[config.mk]
export PLATFORM = ihp-sg13g2
export DESIGN_NAME = win_integrator_flat
export DESIGN_NICKNAME = d
export VERILOG_FILES = /design/src/rtl/win_integrator_pkg.sv /design/src/rtl/win_integrator_if.sv /design/src/rtl/win_seq.sv /design/src/rtl/win_integrator.sv /design/src/flat_wrapper.sv
export SDC_FILE = /design/constraint.sdc
export NUM_CORES = 1
export LEC_CHECK = 0
export ABC_AREA = 1
export BUFFER_PORTS_ARGS = -buffer_cell sg13g2_buf_2
export CORE_MARGIN = 22
export CORE_UTILIZATION = 40
export CTS_CLUSTER_DIAMETER = 120
export CTS_CLUSTER_SIZE = 4
export DETAILED_ROUTE_END_ITERATION = 12
export PLACE_DENSITY = 0.56
export SYNTH_ARGS = -nofsm -noshare
export SYNTH_HDL_FRONTEND = slang
export SYNTH_HIERARCHICAL = 1
export SYNTH_SLANG_ARGS = --single-unit
[constraint.sdc]
create_clock -name i_clk -period 3.4 [get_ports i_clk]
set_input_delay 0.34 -clock i_clk [delete_from_list [all_inputs] [get_ports i_clk]]
set_output_delay 0.34 -clock i_clk [all_outputs]
set_load 0.01 [all_outputs]
[src/rtl/win_integrator_pkg.sv]
// win_integrator_pkg: shared FSM state type and width helpers for win_integrator
package win_integrator_pkg;
  typedef enum logic [1:0] {IDLE, SKIP, ACCUM} state_t;
  function automatic int prod_w(input int in_w, input int gain);
    return in_w + $clog2(gain + 1);
  endfunction
  function automatic int cnt_w(input int skip_cycles, input int acc_cycles);
    int m;
    m = skip_cycles > acc_cycles ? skip_cycles : acc_cycles;
    return m > 1 ? $clog2(m) : 1;
  endfunction
endpackage

[src/rtl/win_integrator_if.sv]
// win_integrator_if: sample/enable in, window result/status out; master drives en/x, slave is the integrator
interface win_integrator_if #(
  parameter int IN_W  = 4,
  parameter int ACC_W = 13
);
  logic             en;
  logic [IN_W-1:0]  x;
  logic [ACC_W-1:0] y;
  logic             y_valid;
  logic             ovf;
  logic             busy;
  modport master (output en, x, input y, y_valid, ovf, busy);
  modport slave  (input en, x, output y, y_valid, ovf, busy);
endinterface

[src/rtl/win_seq.sv]
// win_seq: skip/accumulate window sequencer producing acc_en, dump and abort strobes
module win_seq
  import win_integrator_pkg::*;
#(
  parameter int SKIP_CYCLES = 4,
  parameter int ACC_CYCLES  = 4
) (
  input  logic i_clk,
  input  logic i_rst_n,
  input  logic i_en,
  output logic o_acc_en,
  output logic o_dump,
  output logic o_abort,
  output logic o_busy
);
  localparam int CW = cnt_w(SKIP_CYCLES, ACC_CYCLES);
  localparam logic [CW-1:0] SKIP_LAST = CW'(SKIP_CYCLES - 1);
  localparam logic [CW-1:0] ACC_LAST = CW'(ACC_CYCLES - 1);
  localparam state_t RUN = SKIP_CYCLES == 0 ? ACCUM : SKIP;
  state_t r_state, w_state;
  logic [CW-1:0] r_cnt, w_cnt;
  always_ff @(posedge i_clk)
    if (!i_rst_n) begin
      r_state <= IDLE;
      r_cnt <= '0;
    end else begin
      r_state <= w_state;
      r_cnt <= w_cnt;
    end
  always_comb begin
    w_state = IDLE;
    w_cnt = '0;
    o_acc_en = 1'b0;
    o_dump = 1'b0;
    o_abort = 1'b0;
    case (r_state)
      IDLE: w_state = i_en ? RUN : IDLE;
      SKIP: begin
        o_abort = !i_en;
        w_state = !i_en ? IDLE : r_cnt == SKIP_LAST ? ACCUM : SKIP;
        w_cnt = (!i_en || r_cnt == SKIP_LAST) ? '0 : r_cnt + CW'(1);
      end
      ACCUM: begin
        o_dump = r_cnt == ACC_LAST;
        o_abort = !i_en && !o_dump;
        o_acc_en = i_en && !o_dump;
        w_state = !i_en ? IDLE : o_dump ? RUN : ACCUM;
        w_cnt = (!i_en || o_dump) ? '0 : r_cnt + CW'(1);
      end
      default: w_state = IDLE;
    endcase
  end
  assign o_busy = r_state != IDLE;
endmodule

[src/rtl/win_integrator.sv]
// win_integrator: windowed gain-scaled integrate-and-dump; WIN_INTEGRATOR_SAT_EN selects saturating accumulation with ovf
module win_integrator
  import win_integrator_pkg::*;
#(
  parameter int IN_W        = 4,
  parameter int GAIN        = 25,
  parameter int SKIP_CYCLES = 4,
  parameter int ACC_CYCLES  = 4,
  parameter int ACC_W       = 13
) (
  input logic i_clk,
  input logic i_rst_n,
  win_integrator_if.slave bus
);
  localparam int PW = prod_w(IN_W, GAIN);
  logic [PW-1:0] w_p;
  logic [ACC_W-1:0] r_acc, r_y, w_add;
  logic r_valid, r_ovf, r_sat, w_sat;
  logic w_acc_en, w_dump, w_abort, w_busy;
  win_seq #(.SKIP_CYCLES(SKIP_CYCLES), .ACC_CYCLES(ACC_CYCLES)) u_seq (
    .i_clk(i_clk),
    .i_rst_n(i_rst_n),
    .i_en(bus.en),
    .o_acc_en(w_acc_en),
    .o_dump(w_dump),
    .o_abort(w_abort),
    .o_busy(w_busy)
  );
  assign w_p = PW'(GAIN) * PW'(bus.x);
`ifdef WIN_INTEGRATOR_SAT_EN
  logic [ACC_W:0] w_sum;
  assign w_sum = {1'b0, r_acc} + (ACC_W + 1)'(w_p);
  assign w_add = w_sum[ACC_W] ? '1 : w_sum[ACC_W-1:0];
  assign w_sat = w_sum[ACC_W];
`else
  assign w_add = r_acc + ACC_W'(w_p);
  assign w_sat = 1'b0;
`endif
  always_ff @(posedge i_clk)
    if (!i_rst_n) begin
      r_acc <= '0;
      r_y <= '0;
      r_valid <= 1'b0;
      r_ovf <= 1'b0;
      r_sat <= 1'b0;
    end else begin
      r_valid <= w_dump;
      if (w_dump) begin
        r_y <= w_add;
        r_ovf <= r_sat | w_sat;
        r_acc <= '0;
        r_sat <= 1'b0;
      end else if (w_acc_en) begin
        r_acc <= w_add;
        r_sat <= r_sat | w_sat;
      end else if (w_abort) begin
        r_acc <= '0;
        r_sat <= 1'b0;
      end
    end
  assign bus.y = r_y;
  assign bus.y_valid = r_valid;
  assign bus.ovf = r_ovf;
  assign bus.busy = w_busy;
endmodule

[src/flat_wrapper.sv]
// flat-port wrapper written by rule: the top's interface ports become plain ports
module win_integrator_flat import win_integrator_pkg::*;
#(
  parameter int IN_W        = 4,
  parameter int GAIN        = 25,
  parameter int SKIP_CYCLES = 4,
  parameter int ACC_CYCLES  = 4,
  parameter int ACC_W       = 13
)
  (i_clk, i_rst_n, bus_en, bus_x, bus_y, bus_y_valid, bus_ovf, bus_busy);
  win_integrator_if #(.IN_W(IN_W), .ACC_W(ACC_W)) bus_i ();
  input logic i_clk;
  input logic i_rst_n;
  input wire logic [$bits(bus_i.en)-1:0] bus_en;
  input wire logic [$bits(bus_i.x)-1:0] bus_x;
  output wire logic [$bits(bus_i.y)-1:0] bus_y;
  output wire logic [$bits(bus_i.y_valid)-1:0] bus_y_valid;
  output wire logic [$bits(bus_i.ovf)-1:0] bus_ovf;
  output wire logic [$bits(bus_i.busy)-1:0] bus_busy;
  assign bus_i.en = bus_en;
  assign bus_i.x = bus_x;
  assign bus_y = bus_i.y;
  assign bus_y_valid = bus_i.y_valid;
  assign bus_ovf = bus_i.ovf;
  assign bus_busy = bus_i.busy;
  win_integrator #(.IN_W(IN_W), .GAIN(GAIN), .SKIP_CYCLES(SKIP_CYCLES), .ACC_CYCLES(ACC_CYCLES), .ACC_W(ACC_W)) u_core (.i_clk(i_clk), .i_rst_n(i_rst_n), .bus(bus_i));
endmodule
# Yosys cells after proc, flatten, opt, wreduce, memory -nomap -nowiden
# Cells that the tools add are included.
dict set report word_totals {
  in_bits 7
  regBits 33
}
dict set report classes {
  n_eq_ne 3
  n_bitwise 3
  add_sub_neg 2
  mux 13
  reduce_logical 12
  n_mul 1
}
# operator n
set ops {}
lappend ops {{$mux W13} 2}
lappend ops {{$add A13 B9 Y13} 1}
lappend ops {{$mul A5 B4 Y9 const A} 1}
lappend ops {{$mux W2} 4}
lappend ops {{$pmux W2 S3} 1}
lappend ops {{$mux W1} 5}
lappend ops {{$eq A2 B2 Y1 const B} 2}
lappend ops {{$reduce_bool A2 Y1} 2}
lappend ops {{$reduce_or A2 Y1} 2}
lappend ops {{$not A1 Y1} 3}
lappend ops {{$reduce_or A3 Y1} 1}
lappend ops {{$add A2 B1 Y2 const B} 1}
lappend ops {{$eq A2 B1 Y1 const B} 1}
lappend ops {{$logic_and A1 B1 Y1} 2}
lappend ops {{$logic_not A1 Y1} 2}
lappend ops {{$logic_not A2 Y1} 1}
lappend ops {{$pmux W1 S2} 1}
lappend ops {{$reduce_and A2 Y1} 1}
lappend ops {{$logic_or A1 B1 Y1} 1}

# Longest topological paths before layout
# Gate-level depths: netlist (run 1).
dict set report logic_depth {
  word_depth 6
  depth_mapped 25
  depth_no_buf 24
}

# Modules after synthesis
# The synthesis (run 1) kept the hierarchy.
# module seq_area_each_um2 cells_each instances area_per_inst_um2
set by_module_without_submodules {}
lappend by_module_without_submodules {win_integrator 1322.7 215 1 2997.4}
lappend by_module_without_submodules {win_seq 196.0 31 1 428.2}

# Least setup slack after synthesis (run 1)
# OpenSTA, ideal clock, no wires.
dict set report synth_timing {
  kind {in2reg}
  startpoint {input port bus_x[1]}
  endpoint {register u_core.r_acc[11]}
  path_stages 21
  n_path_buf 1
  arrival_ps 1633
  setup_slack_ps 1641
  cell_sequence {buf_8 > xnor2_1 > nor2_2 > a21oi_2 > o21ai_1 > nand2_1 > nand2_2 > nand2_2 > nand2_2 > nand2_2 > nand2_2 > nand2_2 > nand2_2 > nand2_2 > nand2_2 > nand2_2 > nand2_2 > nand2_1 > xnor2_1 > nand2_1 > a21oi_1}
}
dict set report synth_between {
  elab_chain_len 3
}
# item line
set synth_lines {}
lappend synth_lines {{start, declared} flat_wrapper.sv:15} ;# input wire logic [$bits(bus_i.x)-1:0] bus_x;
lappend synth_lines {{$mul A5 B4 Y9} win_integrator.sv:29} ;# assign w_p = PW'(GAIN) * PW'(bus.x);
lappend synth_lines {{$add A13 B9 Y13} win_integrator.sv:36} ;# assign w_add = r_acc + ACC_W'(w_p);
lappend synth_lines {{$mux W13} win_integrator.sv:53} ;# end else if (w_acc_en) begin
lappend synth_lines {{end signal, assigned} win_integrator.sv:54} ;# r_acc <= w_add;
lappend synth_lines {{end, declared} win_integrator.sv:17} ;# logic [ACC_W-1:0] r_acc, r_y, w_add;
# No other way between the ends.
# A chain may end at the register's enable or synchronous reset.

# Worst setup path after layout (run 1)
dict set report layout_timing {
  startpoint {input port bus_x[3]}
  endpoint {register u_core.r_acc[11]}
}
# Same word-level chain as after synthesis.

==> results of run 1 <==
==> logic make-up after synthesis <==
kind of cell    Yosys count  share of synthesized area
compound gates           36                      0.101
xor+xnor                 24                      0.102
buf+inv                  36                     0.0689
flops                    31                      0.443
other cells               3                    0.00636
simple gates            116                      0.279
==> cells in the mapped netlist <==
library cell   n  area, um2
inv_1         26        142
a21oi_1       15        136
nor2_1         9       65.3
tiehi          2       14.5
nand4_1        1       10.9
inv_4          1       10.9
nand2_1       66        479
inv_2          2       14.5
xnor2_1       12        174
o21ai_1       17        154
tielo          1       7.26
dfrbpq_1      31       1520
buf_2          1       9.07
a21o_1         1       12.7
nor3_1         1       9.07
buf_8          1       23.6
nand2_2       15        163
nand3_1       13        118
nor2b_1        6       54.4
buf_1          5       36.3
xor2_1        12        174
nor2_2         2       21.8
a21oi_2        3       43.5
nand2b_2       1       14.5
nand2b_1       2       18.1
==> where the power goes <==
part           internal, W  switching, W
clock            0.0000974     0.0000861
combinational    0.0000151     0.0000290
sequential        0.000494   0.000000857
==> sequential cells by signal, summed over array words and instances, names as in the netlist <==
register              count
u_core/r_acc             13
u_core/bus.y             13
u_core/u_seq/r_cnt        2
u_core/bus.y_valid        1
u_core/u_seq/r_state      2
==> cells in the final DEF, fill, tap and decap left out, drive strengths merged <==
cell type	n
xor2	12
nand2	81
inv	30
nand3	13
nor2b	6
nand2b	3
o21ai	17
buf	36
nand4	1
a21oi	18
dfrbpq	31
nor2	11
xnor2	12
tielo	1
a21o	1
tiehi	31
nor3	1
==> per-stage QoR <==
stage,hold slack (ns),instances,util,setup slack [ns]
after CTS,0.299,305,0.471,1.67
final,0.299,305,0.471,1.67
after detailed placement,0.290,295,0.455,1.44
after global routing,0.293,305,0.471,1.49
after global placement,0.290,295,0.455,1.46
after floorplan,0.279,275,-,1.64
==> worst paths after layout <==
| check | from | end | slack (ns) |
|---|---|---|---|
| worst min register to register | u_core/bus.y[5] | u_core/bus.y[5] | 0.30 |
| worst max-delay path | bus_x[3] | u_core/r_acc[11] | 1.67 |
| worst max register to register | u_core/r_acc[0] | u_core/r_acc[12] | 1.69 |
| worst min-delay path | u_core/bus.y[5] | u_core/bus.y[5] | 0.30 |
==> worst register-to-register path, delay by kind of cell (launching register included) <==
family           cells  stage delay, ns
flip-flops           1            0.22
AND/OR/NAND/NOR     17            1.08
AO/OA/AOI/OAI        3            0.30
==> routing by layer <==
metal	up-vias	wire, um	share of wire
Metal5	-	0	0
Metal4	0	16	0.0030
Metal3	4	2260	0.42
Metal2	669	3100	0.58
Metal1	874	-	-
==> final cells by class <==
type	count	area, um2	share of cell area
tie	32	232	0.0590
clock inverter	1	5.44	0.00138
clock buffer	9	131	0.0332
inverter	29	167	0.0424
multi-input combinational	176	1650	0.419
sequential	31	1520	0.386
timing repair buffer	27	234	0.0594
==> results.json, run 1 <==
{
  "gr-usage-metal2": 0.120,
  "grt_pass1_vias": 1608,
  "reg2reg_depth": 20,
  "critPathKind": "in -> reg",
  "die_h_um": 137,
  "clkTransAtPathRegs_ns": 0.04,
  "diodes": 0,
  "grt_pass1_wl_um": 9260,
  "top_usage_layer": "Metal2",
  "synthDistinctLibCells": 25,
  "ys_seq_area_frac": 0.443,
  "design_area_um2": 3940,
  "max_freq_mhz": 578,
  "start_kind": "primary input",
  "clk_latency_ns": 0.22,
  "cp.required_ns": 3.50,
  "fin_crit_sh": 0.509,
  "routedWlPerCell_um": 17.6,
  "drive_gt1_frac": 0.177,
  "design_power_total_w": 0.000722,
  "final_hold_viol_count": 0,
  "cts_root_buffer": "buf_4",
  "numCtsBuffers": 9,
  "dr.first_iter.drc_count": 38,
  "cp_num_buf_inv": 1,
  "cts_resized": 0,
  "cp_max_fo": 6,
  "status": "completed",
  "antenna_found_initial": 0,
  "cts_max_path_buffers": 2,
  "cp.arrival_ns": 1.83,
  "num_tap_cells": 0,
  "avgViaCountPerCell": 5.07,
  "dr_total_vias": 1547,
  "yosysWarnings": 5,
  "grt_max_degree": 9,
  "num_rows": 24,
  "cp_slowest_cell": "nand3_1",
  "cp_cell_sequence": "buf_2, nand2_1, nand3_1, a21oi_2, o21ai_1, nand2_1, nand2_2, nand2_2, nand2_2, nand2_2, nand2_2, nand2_2, nand2_2, nand2_2, nand2_2, nand2_2, nand2_2, nand2_1, xnor2_1, nand2_1, a21oi_1",
  "post-cts-setup-buffers": 0,
  "fin_tns_setup_ns": 0,
  "cap_violations": 0,
  "core_um2": 8360,
  "cpPeakStageDelay_ns": 0.18,
  "avgSynthCellArea_um2": 13.9,
  "power_leakage_nw": 284,
  "hold_depth": 2,
  "holdCritPathClass": "reg -> reg",
  "final_nets": 313,
  "port-buffer-count": 21,
  "crit_cells": 21,
  "area_growth_pct": 14.9,
  "dieArea_um2": 18600,
  "critPathTopFamily": "simple AND/OR/NAND/NOR gates",
  "cts_tree": "done",
  "gp_congestion": 0.483,
  "start_util": 0.410,
  "rsz0062_at_grt": "false",
  "pin_count": 23,
  "h-tree-depth": 3,
  "slew_violations": 0,
  "relSlewSlack": 0.886,
  "place_hpwl_um": 4310,
  "synthesis.area_um2": 3430,
  "cts_num_sinks": 31,
  "drt-total-wl_um": 5380,
  "finalClockSkew_ns": 0.00564,
  "drcViolationCount": 0,
  "firstDrtPassIters": 4,
  "hold_buffers": 0,
  "ys_seq_elements": 31,
  "ant_nets": 0,
  "vdd_ir_drop_max_mv": 1.41,
  "setup_viol_count_final": 0,
  "cp_common_cell": "nand2_2",
  "gr-total-overflow": 0,
  "die_x_um": 137,
  "n_fill_cell": 543,
  "track_usage": 0.0461,
  "grt_use_metal3": 0.0709,
  "worstSetupEndpointType": "register",
  "fin_crit_ns": 1.73,
  "worstMarginPinSlew_ns": 0.287,
  "metal4_usage": 0,
  "placed_area_um2": 3800,
  "power_density_nw_per_um2": 183,
  "synth_cells": 246,
  "drv_fanout": 0
}
No activity file was read; power rests on OpenSTA's default activity.
==> run 2: changes to the inputs <==
==> constraint.sdc (replaced) <==
create_clock -name i_clk -period 1.6 [get_ports i_clk]
set_input_delay 0.16 -clock i_clk [delete_from_list [all_inputs] [get_ports i_clk]]
set_output_delay 0.16 -clock i_clk [all_outputs]
set_load 0.01 [all_outputs]
==> run 2 against run 1 <==
Net effect: the run now ends with negative setup slack unresolved; die area unchanged; clock power is 120% higher; sequential share of layout area is 3.8 points lower; sequential power up 110%; global-route usage rose by 0.89 points; power rose by 120%; combinational power grew to 2.7 times the previous value; first-iteration DRC count grew to 2.5 times the previous value; critical path depth fell by 1; cell area grew 11%; sequential cell count unchanged; hold slack got worse by 0.18 ns; critical path type is now reg -> reg; largest cell class unchanged.
==> results.json, run 2 (same netlist as run 1, synthesis figures left out) <==
{
  "final_cells": 359,
  "cp.arrival_ns": 1.77,
  "max_freq_mhz": 600,
  "r2r_start": "u_core/r_acc[1]",
  "h-tree-depth": 3,
  "fin_crit_ns": 1.67,
  "hold_slack_ns": 0.121,
  "hp-start": "i_rst_n",
  "start_kind": "register",
  "pin_count": 23,
  "status": "complete, but fails checks",
  "dr.first_iter.drc_count": 95,
  "final_common_cell": "nand2_1",
  "ant_nets": 0,
  "cp_max_fo": 4,
  "reg2reg_slack_ns": -0.07,
  "holdCritPathClass": "in -> reg",
  "setup_viol_count_final": 6,
  "grt_pass1_wl_um": 10800,
  "rsz0062_at_grt": "true",
  "violations": "negative setup slack",
  "dr_total_vias": 1757,
  "power_density_nw_per_um2": 361,
  "cp.required_ns": 1.70,
  "finalClockSkew_ns": 0.00778,
  "critPathKind": "reg -> reg",
  "fin_crit_sh": 1.04,
  "vdd_ir_drop_max_mv": 4.39,
  "num_tap_cells": 0,
  "cts_max_path_buffers": 2,
  "crit_cells": 20,
  "cts_tree": "done",
  "cpPeakStageDelay_ns": 0.20,
  "dieArea_um2": 18600,
  "port-buffer-count": 21,
  "clk_latency_ns": 0.23,
  "wl_metal2_um": 3660,
  "num_rows": 24,
  "clkTransAtPathRegs_ns": 0.04,
  "antenna_found_initial": 0,
  "relSlewSlack": 0.919,
  "cp_common_cell": "nand2_2",
  "die_x_um": 137,
  "final_util": 0.523,
  "cp_cell_sequence": "xnor2_1, nor2_2, a21oi_2, o21ai_1, nand2_1, nand2_2, nand2_2, nand2_2, nand2_2, nand2_2, nand2_2, nand2_2, nand2_2, nand2_2, nand2_2, nand2_2, nand2_2, xnor2_1, nand2_1, a21oi_2",
  "grt_pass1_vias": 1843,
  "dr_wl_metal4_um": 231,
  "area_growth_pct": 27.6,
  "cts_num_sinks": 31,
  "cap_violations": 0,
  "start_util": 0.410,
  "final_nets": 367,
  "worstSetupEndpointType": "register",
  "grt_max_degree": 9,
  "critPathTopFamily": "simple AND/OR/NAND/NOR gates",
  "reg2reg_depth": 20,
  "power_leakage_nw": 260,
  "fin_tns_setup_ns": -0.256,
  "hold_depth": 3,
  "gr-total-overflow": 0,
  "drt-total-wl_um": 6420,
  "setup_ws_ns": -0.0663,
  "core_um2": 8360,
  "cts_root_buffer": "buf_4",
  "crit_start": "u_core/r_acc[1]",
  "drv_fanout": 0,
  "track_usage": 0.0550,
  "worstMarginPinSlew_ns": 0.203,
  "dp_cells": 328,
  "r2r_end": "u_core/r_acc[11]",
  "diodes": 0,
  "cp_slowest_cell": "dfrbpq_2",
  "metal3_length_um": 2530,
  "cp_num_buf_inv": 0,
  "final_hold_viol_count": 0,
  "drcViolationCount": 0,
  "drive_gt1_frac": 0.175,
  "numCtsBuffers": 9,
  "slew_violations": 0,
  "place_hpwl_um": 4680,
  "holdPathEnd": "u_core/u_seq/r_state[0]",
  "die_h_um": 137,
  "placed_area_um2": 4040,
  "routedWlPerCell_um": 17.9,
  "firstDrtPassIters": 4,
  "hold_buffers": 0,
  "gp_congestion": 0.482,
  "avgViaCountPerCell": 4.89,
  "design_area_um2": 4370,
  "final_cell_mix": "64 x nand2_1, 57 x buf_1, 31 x tiehi, 30 x dfrbpq_1, 27 x inv_1"
}
## run 2: layout make-up
class	instances	area (um2)
Fill cell	519	3990
Multi-Input combinational cell	176	1670
Sequential cell	31	1520
Timing Repair Buffer	81	646
Tie cell	32	232
Inverter	29	167
Clock buffer	9	131
Clock inverter	1	5.44
## run 2: worst max path at each step
stage	slack (ns)	to
2_1_floorplan	0.02	u_core/r_acc[11]
6_report	-0.07	u_core/r_acc[11]
3_3_place_gp	-0.13	u_core/r_acc[11]
3_5_place_dp	-0.13	u_core/r_acc[11]
5_1_grt	-0.20	u_core/r_acc[11]
4_1_cts	-0.03	u_core/r_acc[10]
## run 2: what timing repair did
| item | 4_1_cts | 5_1_grt |
|---|---|---|
| endpoints found under the setup margin | 7 | 17 |
| gates resized for setup | 2 | 7 |
| setup buffers | 34 | 6 |
| pin swaps | 6 | 10 |
## run 2: where the power goes
group | internal, W | switching [W]
clock network | 0.000207 | 0.000199
registers | 0.00105 | 0.00000187
logic | 0.0000491 | 0.0000710
## run 2: stage by stage
stage,worst slack [ns],total power [W]
after CTS,-0.0327,0.00159
final,-0.0663,0.00158
after detailed placement,-0.132,0.00117
after global routing,-0.199,0.00164
after floorplan,0.0208,0.00113
after global placement,-0.134,0.00117
## run 2: worst reg2reg max path: stages (launching register included)
cell and delay, ns:
dfrbpq_2 0.20, xnor2_1 0.14, nor2_2 0.10, a21oi_2 0.08, o21ai_1 0.14, nand2_1 0.09
nand2_2 0.04, nand2_2 0.05, nand2_2 0.04, nand2_2 0.05, nand2_2 0.04, nand2_2 0.04
nand2_2 0.04, nand2_2 0.05, nand2_2 0.04, nand2_2 0.05, nand2_2 0.06, nand2_2 0.05
xnor2_1 0.10, nand2_1 0.08, a21oi_2 0.06
## run 2: per-layer routing
layer	global-route usage	vias to the layer above	part of all wire
Metal5	0	-	0
Metal3	0.0750	40	0.39
Metal2	0.152	735	0.57
Metal1	-	982	-
Metal4	0.00313	0	0.036
==> run 3: changes to the inputs <==
--- a/config.mk
+++ b/config.mk
@@ -13,6 +13,7 @@
 export CTS_CLUSTER_SIZE = 4
 export DETAILED_ROUTE_END_ITERATION = 12
 export PLACE_DENSITY = 0.56
+export SETUP_SLACK_MARGIN = 0.3
 export SYNTH_ARGS = -nofsm -noshare
 export SYNTH_HDL_FRONTEND = slang
 export SYNTH_HIERARCHICAL = 1
==> run 3 against run 2 <==
Net effect: the flow still finishes with violations (negative setup slack); sequential power barely moved; count of clock-buffer cells in the layout did not move; critical path depth rose by 1; core utilization rose by 0.22 points; cell count rose by 0.84%; fmax rose by 3.0%; hold slack improved by 0.0090 ns; non-clock buffer count rose by 3; sequential cell count did not move; first-iteration DRC count fell by 17%.
==> results.json, run 3 (same netlist as run 1, synthesis figures left out) <==
{
  "status": "complete, but fails checks",
  "violations": "negative setup slack",
  "final_nets": 370,
  "grt_pass1_vias": 1829,
  "track_usage": 0.0503,
  "h-tree-depth": 3,
  "r2r_end": "u_core/r_acc[11]",
  "setup_viol_count_final": 7,
  "clk_latency_ns": 0.22,
  "antenna_found_initial": 0,
  "cts_tree": "done",
  "cp_max_fo": 4,
  "die_x_um": 137,
  "final_util": 0.525,
  "vdd_ir_drop_max_mv": 2.84,
  "area_growth_pct": 28.2,
  "final_cell_mix": "63 x nand2_1, 56 x buf_1, 31 x tiehi, 29 x dfrbpq_1, 28 x buf_2",
  "ant_nets": 0,
  "cts_max_path_buffers": 2,
  "drcViolationCount": 0,
  "multi_input_area_um2": 1670,
  "place_hpwl_um": 4580,
  "r2r_start": "u_core/r_acc[1]",
  "n_fill_cell": 521,
  "power_density_nw_per_um2": 353,
  "rsz0062_at_grt": "true",
  "final_hold_viol_count": 0,
  "firstDrtPassIters": 4,
  "drive_gt1_frac": 0.191,
  "setup_ws_ns": -0.0181,
  "num_tap_cells": 0,
  "crit_start": "u_core/r_acc[1]",
  "gp_congestion": 0.477,
  "dr_total_vias": 1700,
  "drv_fanout": 0,
  "routedWlPerCell_um": 16.5,
  "grt_pass1_wl_um": 10200,
  "cts_num_sinks": 31,
  "numCtsBuffers": 9,
  "slew_violations": 0,
  "grt_max_degree": 9,
  "cp.required_ns": 1.69,
  "holdCritPathClass": "in -> reg",
  "register_area_um2": 1520,
  "relSlewSlack": 0.925,
  "die_h_um": 137,
  "cap_violations": 0,
  "core_um2": 8360,
  "clkTransAtPathRegs_ns": 0.04,
  "finalClockSkew_ns": 0.00338,
  "cp.arrival_ns": 1.71,
  "gr-total-overflow": 0,
  "max_freq_mhz": 618,
  "final_common_cell": "nand2_1",
  "num_rows": 24,
  "reg2reg_slack_ns": -0.02,
  "dieArea_um2": 18600,
  "avgViaCountPerCell": 4.70,
  "fin_crit_sh": 1.01,
  "diodes": 0,
  "dp_worst_setup_slack_ns": -0.0935,
  "start_kind": "register",
  "port-buffer-count": 21,
  "power_leakage_nw": 259,
  "drt-total-wl_um": 5990,
  "worstMarginPinSlew_ns": 0.188,
  "pin_count": 23,
  "hold_buffers": 0,
  "dr.first_iter.drc_count": 79,
  "worstSetupEndpointType": "register",
  "fin_crit_ns": 1.62,
  "critPathKind": "reg -> reg",
  "hold_slack_ns": 0.130,
  "start_util": 0.410,
  "setup.worst_path.end": "u_core/r_acc[11]",
  "reg2reg_depth": 21,
  "cts_root_buffer": "buf_4"
}
run 3: cell count changes in the layout (fill, tap and decap cells not counted):
cell	before	now
a21oi_1	13	14
a21oi_2	5	4
buf_1	57	56
buf_2	23	28
buf_8	1	0
dfrbpq_1	30	29
dfrbpq_2	1	2
nand2_1	64	63
nand2_2	17	18
nor2_1	8	7
nor2_2	3	4
run 3: worst max-delay path: stages (launching register included):
cell	delay, ns
dfrbpq_2	0.19
xnor2_1	0.11
nor2_2	0.07
buf_1	0.08
a21oi_2	0.06
o21ai_1	0.12
nand2_1	0.08
nand2_2	0.05
nand2_2	0.05
nand2_2	0.04
nand2_2	0.05
nand2_2	0.04
nand2_2	0.05
nand2_2	0.04
nand2_2	0.05
nand2_2	0.04
nand2_2	0.04
nand2_2	0.06
nand2_2	0.05
xnor2_1	0.10
nand2_1	0.07
a21oi_1	0.06
run 3: worst min-delay path by stage:
stage / from / endpoint / cells past startpoint
floorplan: i_rst_n / u_core/u_seq/r_state[0] / 2
global placement: u_core/bus.y[7] / u_core/bus.y[7] / 2
detailed placement: u_core/bus.y[5] / u_core/bus.y[5] / 2
CTS: i_rst_n / u_core/u_seq/r_state[0] / 3
global route: i_rst_n / u_core/u_seq/r_state[0] / 3
finish: i_rst_n / u_core/u_seq/r_state[0] / 3
run 3: power breakdown:
| part | switching [W] | internal, W | total (W) |
|---|---|---|---|
| Sequential | 0.00000176 | 0.00105 | 0.00105 |
| Clock | 0.000181 | 0.000207 | 0.000388 |
| Combinational | 0.0000689 | 0.0000443 | 0.000113 |
run 3: layout make-up:
cell class / instances / area share
Clock buffer: 9 / 0.0298
Multi-Input combinational cell: 176 / 0.381
Tie cell: 32 / 0.0529
Clock inverter: 1 / 0.00124
Inverter: 29 / 0.0380
Timing Repair Buffer: 84 / 0.150
Sequential cell: 31 / 0.347
run 3: metal layers:
metal	vias up	wire length, um	part of all wire	track usage
Metal1	982	-	-	-
Metal2	710	3340	0.56	0.128
Metal3	8	2620	0.44	0.0795
Metal4	0	22	0.0037	0
Metal5	-	0	0	0
run 3: per-stage QoR:
| step | setup TNS, ns | area [um2] | power, W | std cells |
|---|---|---|---|---|
| floorplan | 0 | 3660 | 0.00114 | 275 |
| CTS | 0 | 4360 | 0.00156 | 361 |
| global route | -2.03 | 4390 | 0.00161 | 362 |
| detailed placement | -0.471 | 4070 | 0.00117 | 331 |
| finish | -0.0584 | 4390 | 0.00155 | 362 |
| global placement | -0.309 | 4070 | 0.00117 | 331 |
run 3: repair_timing:
action	in CTS	in global routing
resized for setup	4	9
pin swaps	5	5
endpoints found under the setup margin	12	22
setup buffers	20	1
